--- src/rtl/cic_pkg.sv ---
// Shared constants, growth-bit helper and accumulator word type for the CIC
// decimator and its downstream rounding/overflow stage.
package cic_pkg;

    localparam int CIC_IN_WIDTH  = 16;
    localparam int CIC_ACC_WIDTH = 42;
    localparam int CIC_N_STAGES  = 5;
    localparam int CIC_DEC_MAX   = 32;

    typedef logic signed [CIC_ACC_WIDTH-1:0] cic_acc_t;

    // Worst-case word growth of an N-stage, M=1 CIC at decimation factor r.
    function automatic int cic_growth_bits(input int n, input int r);
        return n * $clog2(r);
    endfunction

endpackage

--- src/rtl/cic_comb_stage.sv ---
// One registered CIC differentiator (M=1): advances only when its strobe is
// high, and forwards the strobe with one cycle of delay.
module cic_comb_stage #(
    parameter int W = 42
) (
    input  logic         clk,
    input  logic         rst_n,
    input  logic         clear,
    input  logic [W-1:0] x,
    input  logic         strobe_in,
    output logic [W-1:0] y,
    output logic         strobe_out
);

    logic [W-1:0] dly;

    always_ff @(posedge clk) begin
        if (!rst_n || clear) begin
            dly        <= '0;
            y          <= '0;
            strobe_out <= 1'b0;
        end else begin
            strobe_out <= strobe_in;
            if (strobe_in) begin
                y   <= x - dly;
                dly <= x;
            end
        end
    end

endmodule

--- src/rtl/cic_decimator_core.sv ---
// N-stage CIC decimator: pipelined integrators, frame counter with a
// frame-boundary rate latch, and a strobe-driven comb chain at full precision.
module cic_decimator_core
    import cic_pkg::*;
#(
    parameter int IN_WIDTH  = CIC_IN_WIDTH,
    parameter int ACC_WIDTH = CIC_ACC_WIDTH,
    parameter int N_STAGES  = CIC_N_STAGES,
    parameter int DEC_MAX   = CIC_DEC_MAX,
    parameter int DEC_W     = $clog2(DEC_MAX + 1)
) (
    input  logic                        clk,
    input  logic                        rst_n,
    input  logic                        clear,
    input  logic [DEC_W-1:0]            dec_factor,
    input  logic signed [IN_WIDTH-1:0]  data_in,
    input  logic                        valid_in,
    output logic signed [ACC_WIDTH-1:0] data_out,
    output logic                        valid_out,
    output logic                        cfg_err
);

    localparam int GROWTH = cic_growth_bits(N_STAGES, DEC_MAX);

    if (ACC_WIDTH < IN_WIDTH + GROWTH) begin : g_width_check
        $error("cic_decimator_core: ACC_WIDTH too small for N_STAGES/DEC_MAX");
    end

    logic [N_STAGES-1:0][ACC_WIDTH-1:0] integ;
    logic [ACC_WIDTH-1:0]               in_ext;
    logic [DEC_W-1:0]                   r_active;
    logic [DEC_W-1:0]                   cnt;
    logic [DEC_W-1:0]                   r_next;
    logic                               dec_bad;
    logic                               dec_strobe;
    logic [ACC_WIDTH-1:0]               cap;
    logic                               cap_vld;

    assign in_ext = {{(ACC_WIDTH-IN_WIDTH){data_in[IN_WIDTH-1]}}, data_in};

    // Out-of-range factors fall back to the slowest legal rate.
    assign dec_bad    = (dec_factor == '0) || (dec_factor > DEC_W'(DEC_MAX));
    assign r_next     = dec_bad ? DEC_W'(DEC_MAX) : dec_factor;
    assign dec_strobe = valid_in && (cnt == r_active - DEC_W'(1));

    // Integrators wrap modulo 2^ACC_WIDTH by design; the combs undo the wrap.
    always_ff @(posedge clk) begin
        if (!rst_n || clear) begin
            integ <= '0;
        end else if (valid_in) begin
            integ[0] <= integ[0] + in_ext;
            for (int k = 1; k < N_STAGES; k++) begin
                integ[k] <= integ[k] + integ[k-1];
            end
        end
    end

    always_ff @(posedge clk) begin
        if (!rst_n || clear) begin
            cnt      <= '0;
            r_active <= r_next;
            cfg_err  <= 1'b0;
            cap      <= '0;
            cap_vld  <= 1'b0;
        end else begin
            cap_vld <= dec_strobe;
            if (dec_strobe) begin
                cnt      <= '0;
                r_active <= r_next;
                cfg_err  <= cfg_err | dec_bad;
                cap      <= integ[N_STAGES-1];
            end else if (valid_in) begin
                cnt <= cnt + DEC_W'(1);
            end
        end
    end

    logic [N_STAGES:0][ACC_WIDTH-1:0] comb_x;
    logic [N_STAGES:0]                comb_s;

    assign comb_x[0] = cap;
    assign comb_s[0] = cap_vld;

    for (genvar j = 0; j < N_STAGES; j++) begin : g_comb
        cic_comb_stage #(.W(ACC_WIDTH)) u_comb (
            .clk        (clk),
            .rst_n      (rst_n),
            .clear      (clear),
            .x          (comb_x[j]),
            .strobe_in  (comb_s[j]),
            .y          (comb_x[j+1]),
            .strobe_out (comb_s[j+1])
        );
    end

    assign data_out  = comb_x[N_STAGES];
    assign valid_out = comb_s[N_STAGES];

endmodule
--- config.mk ---
export PLATFORM = ihp-sg13g2
export DESIGN_NAME = cic_decimator_core
export DESIGN_NICKNAME = d
export VERILOG_FILES = /design/src/rtl/cic_pkg.sv /design/src/rtl/cic_comb_stage.sv /design/src/rtl/cic_decimator_core.sv
export SDC_FILE = /design/constraint.sdc
export NUM_CORES = 2
export LEC_CHECK = 0
export ABC_AREA = 0
export BUFFER_PORTS_ARGS = -buffer_cell sg13g2_buf_4
export CAP_MARGIN = 20
export CORE_MARGIN = 30
export CORE_UTILIZATION = 59
export CTS_BUF_LIST = sg13g2_buf_4 sg13g2_buf_8
export DETAILED_ROUTE_END_ITERATION = 8
export GPL_ROUTABILITY_DRIVEN = 0
export PLACE_DENSITY = 0.8
export SETUP_SLACK_MARGIN = 0.2
export SYNTH_ARGS = -nofsm -noshare
export SYNTH_HDL_FRONTEND = slang
export SYNTH_SLANG_ARGS = --single-unit
export TNS_END_PERCENT = 10
--- constraint.sdc ---
create_clock -name clk -period 2.6 [get_ports clk]
set_input_delay 0.26 -clock clk [delete_from_list [all_inputs] [get_ports clk]]
set_output_delay 0.26 -clock clk [all_outputs]
set_load 0.05 [all_outputs]
Word-level counts from Yosys, hierarchy flattened. Cells that the tools add are included. Widths: inputs -> output; s select.

Bits of input ports: 26. Word-level logic and storage cells: 50. Output and inout bits: 44. Register bits after elaboration: 691.

Reductions and logical operators: 7. $add $sub $neg: 12. Bitwise gates (word level): 1. Mux-type cells: 3. $lt $le $gt $ge: 1. Equality and inequality tests: 1.

Operators by type and width (number): $add 42x42->42 (5); $sub 42x42->42 (5); $mux 6 (3); $add 6x1->6 const B (1); $eq 6x6->1 (1); $gt 6x6->1 const B (1); $logic_not 6->1 (1); $sub 6x1->6 const B (1); $logic_or 1x1->1 (2); $reduce_bool 2->1 (1); $reduce_or 2->1 (1); $logic_and 1x1->1 (1); $logic_not 1->1 (1); $or 1x1->1 (1).

Logic depth before layout (Yosys ltp).
Depth after elaboration: 5. Mapped depth: 25. Mapped depth without buffers: 18.

Hierarchy. Synthesis repeated with hierarchy kept, for this count alone.

Cells, all modules: 7230. Area total of the unflattened synthesis: 94223.5 µm².

Modules (own cells, without submodules): cic_comb_stage (seq. area each 4164.0 µm², cells each 839, area each 10958.6 µm², instances 5); cic_decimator_core (seq. area each 13031.0 µm², cells each 3035, area each 39430.4 µm², instances 1).

Worst setup path after synthesis. Ideal clock, no wire load.

Kind: register to register. Start: reg g_comb[2].u_comb.dly[1]. End: reg g_comb[2].u_comb.y[41]. Setup slack: -0.191 ns. Arrival time: 2.671 ns. Stages on the path, launching flop included: 24. Required time: 2.480 ns. Period minus slack after synthesis: 2.791 ns. Library setup time: 0.120 ns. Path buffers: 5. Path through: dfrbpq_1 buf_8 nor2b_1 o21ai_1 a21oi_2 a221oi_1 a221oi_1 nor3_2 a21o_2 buf_8 a221oi_1 nor4_2 a221oi_1 buf_4 o21ai_1 nand4_1 nand4_1 buf_4 a21o_2 buf_8 o21ai_1 a22oi_1 or4_1 nand3_1.

Cells in the longest elaborated chain, start to end: 1.

Ends and longest elaborated chain: start, declared (line cic_comb_stage.sv:15) `logic [W-1:0] dly;`; start signal, assigned (line cic_comb_stage.sv:19) `dly <= '0;`; start signal, assigned (line cic_comb_stage.sv:26) `dly <= x;`; $sub 42x42->42 (line cic_comb_stage.sv:25) `y <= x - dly;`; end signal, assigned (line cic_comb_stage.sv:25); end, declared (line cic_comb_stage.sv:11) `output logic [W-1:0] y,`.

No other way between the ends. A chain may end at the register's enable or synchronous reset.

Worst setup path after layout.
Start: reg integ[42] in the netlist's numbering. End: reg integ[45] in the netlist's numbering.

Cells in the longest elaborated chain, start to end: 1.

Ends and longest elaborated chain: start, declared (line cic_decimator_core.sv:29) `logic [N_STAGES-1:0][ACC_WIDTH-1:0] integ;`; start signal, assigned by index (line cic_decimator_core.sv:53) `integ[k] <= integ[k] + integ[k-1];`; $add 42x42->42 (line cic_decimator_core.sv:53).

No other way between the ends.

==> impl_metrics.yaml <==
timing:
  finalClockSkew_ns: 0.0148
  rsz0062_at_grt: "true"
  final_hold_viol_count: 0
  slew_headroom_pct: 81.0
  worst_slack_ns: -0.743
  finalSetupTns_ns: -25.46
  holdWs_ns: 0.115
  drv_fanout: 1
  tightest_slew_ns: 0.477
  finalCritPeriodShare_pct: 129
  drv_slew: 0
  finalSetupViolCount: 133
  max_freq_mhz: 299
  fin_crit_ns: 3.34
synthesis:
  avgSynthCellArea_um2: 13.2
  yosysSeqAreaShare_pct: 37.8
  synthMostInstantiatedCell: "nand2_1"
  yosys-mux-area-fraction_pct: 0.385
  synth_common_cells: "nand2_1, nor2_1, buf_1, dfrbpq_1, a21oi_1"
  synth_comb_area_leader: "simple AND/OR/NAND/NOR gates"
  ys_top_cells_by_area: "dfrbpq_1, xnor2_1, nand2_1"
  synth_top_flop_cell: "dfrbpq_1"
  syn_area_um2: 89500
  postSynthCellCount: 6757
  synth_xor_area_share_pct: 11.9
  ys.warnings.count: 1
  yosys.area.top_type_share_pct: 37.8
  yosysTopAreaCell: "dfrbpq_1"
  synth-simple-area-share_pct: 26.9
  synth-compound-area-share_pct: 13.5
  ys_seq_elements: 691
  synthDistinctLibCells: 37
global_route:
  metal4_usage_pct: 0.531
  grt_max_degree: 17
  grt_overflow: 0
  grt_pass1_vias: 42700
  gr-max-usage-layer: "Metal2"
  grt_util_metal3_pct: 13.7
  antenna_found_initial: 0
  metal2_usage_pct: 27.7
  track_usage_pct: 10.1
  grt_pass1_wl_um: 262000
die:
  row_count: 102
  n_tap_cell: 0
  die-area_um2: 202000
  die_h_um: 449
  start_util_pct: 59.7
  io_pins: 70
  dieWidth_um: 449
  core_um2: 150000
placed_design:
  placed_area_um2: 96000
  dpl.hpwl_um: 126000
  port_buffers: 69
layout:
  drive_above_1_share_pct: 6.28
  fillers: 7579
  postLayoutCellArea_um2: 101000
  area_growth_pct: 12.7
  layout.nets: 7920
  final_util_pct: 67.3
  num_antenna_cells: 0
clock_network:
  clock_path_buffers: 3
  clockRootBuffer: "buf_8"
  cts_buffers: 104
  htreeDepth: 4
  cts.sinks: 691
  cts_tree: "done"
  cts.reportedPaths.clkPinSlew_ns: 0.04
  clock_latency_ns: 0.40
power_and_ir_drop:
  powerDensity_nw_per_um2: 210
  peakVddDrop_mv: 8.21
  p_leak_uw: 3.51
setup_path:
  cp-end-kind: "register"
  critPathRequiredTime_ns: 2.87
  critPathSlowestCell: "dfrbpq_2"
  critical_path_class: "reg -> reg"
  cpPeakStageDelay_ns: 0.19
  crit_top_cell: "buf_2"
  cp.arrival_ns: 3.61
  r2r_slack_ns: -0.74
  startpoint_type: "register"
  path_max_fanout: 3
status:
  violations: "fanout limit, setup timing"
  status: "complete, but fails checks"
drt:
  wl_per_cell_um: 20.8
  num_vias: 45000
  metal4WireLength_um: 9670
  routedLengthmetal2_um: 94400
  drt_wl_total_um: 165000
  wl_metal3_um: 60400
  remaining_drc_errors: 0
  antenna_left: 0
  drt_iter0_markers: 2744
  drtPass1Iterations: 5
  viasPerCell: 5.69
run:
  maxCapViolations: 0
worst_hold_path:
  hp-class: "in -> reg"
flip-flops by register name (all words and copies together), names as in the netlist:
| register | cells |
|---|---|
| r_active | 6 |
| g_comb.u_comb.dly | 210 |
| g_comb.u_comb.strobe_out | 5 |
| integ | 210 |
| cnt | 6 |
| cfg_err | 1 |
| cap_vld | 1 |
| g_comb.u_comb.y | 210 |
| cap | 42 |
worst paths after layout:
path / start / end / cells past startpoint
hold reg to reg: cfg_err / cfg_err / 2
setup reg to reg: integ[42] / integ[45] / 41
hold / removal: dec_factor[5] / r_active[3] / 3
setup / recovery: integ[42] / integ[45] / 41
where the power goes:
group / internal [µW] / total, µW / switching [µW]
clock network: 3200 / 5960 / 2760
registers: 14400 / 14500 / 38.1
logic: 260 / 770 / 509
total: 17900 / 21200 / 3300
logic make-up (layout without fill, tap and decap cells):
logic type / count (synthesis) / in the layout
and+or+nand+nor: 2928 / 2928
buffers and inverters: 1146 / 1603
AOI/OAI and AO/OA: 1238 / 1238
muxes: 19 / 19
other: 1 / 691
DFF: 691 / 691
xor gates and xnor gates: 734 / 734
metal layers:
metal	share of wire (%)	up-vias
Metal4	5.9	10
Metal3	37	1484
Metal5	0.025	-
Metal1	-	23700
Metal2	57	19700
per-stage QoR:
step | instances | setup WS [ns] | total power [µW]
2_1_floorplan | 7447 | -0.179 | 15100
3_3_place_gp | 7640 | -0.402 | 15300
3_5_place_dp | 7640 | -0.487 | 15300
4_1_cts | 7852 | -0.310 | 21200
5_1_grt | 7904 | -0.931 | 21700
6_report | 7904 | -0.743 | 21200
cell type report:
type	instances	area, µm²	area share (%)
clock buffers	113	2670	2.64
clock inverters	3	20.0	0.0198
inverters	220	1200	1.19
multi-input cells	4919	47800	47.5
flip-flops and latches	691	33900	33.6
tie cells	691	5020	4.97
repair buffers	1267	10200	10.1
placed cells by master (no fill, tap or decap), drive strengths merged, types with 64 or more instances in the layout:
master  instances
or2            72
nand2b        237
nand2         924
xor2          222
inv           223
tiehi         691
o21ai         369
nor3          130
and2          109
nor2          883
a21o           64
dfrbpq        691
a21oi         664
xnor2         512
buf          1375
nor2b         237
a221oi         85
nand3         112
critical path, delay by kind of cell (launching register included):
family / cells / cell delay [ns]
xor gates and xnor gates: 2 / 0.22
DFF: 1 / 0.19
buffers and inverters: 34 / 2.36
AOI/OAI and AO/OA: 2 / 0.22
and+or+nand+nor: 3 / 0.23
what timing repair did:
action	4_1_cts	5_1_grt
setup buffers	91	52
gates resized for setup	33	193
pin swaps	67	199
endpoints found under the hold margin	5	0
hold buffers	5	0
endpoints found under the setup margin	182	238
Power figures use the tool's default switching activity.
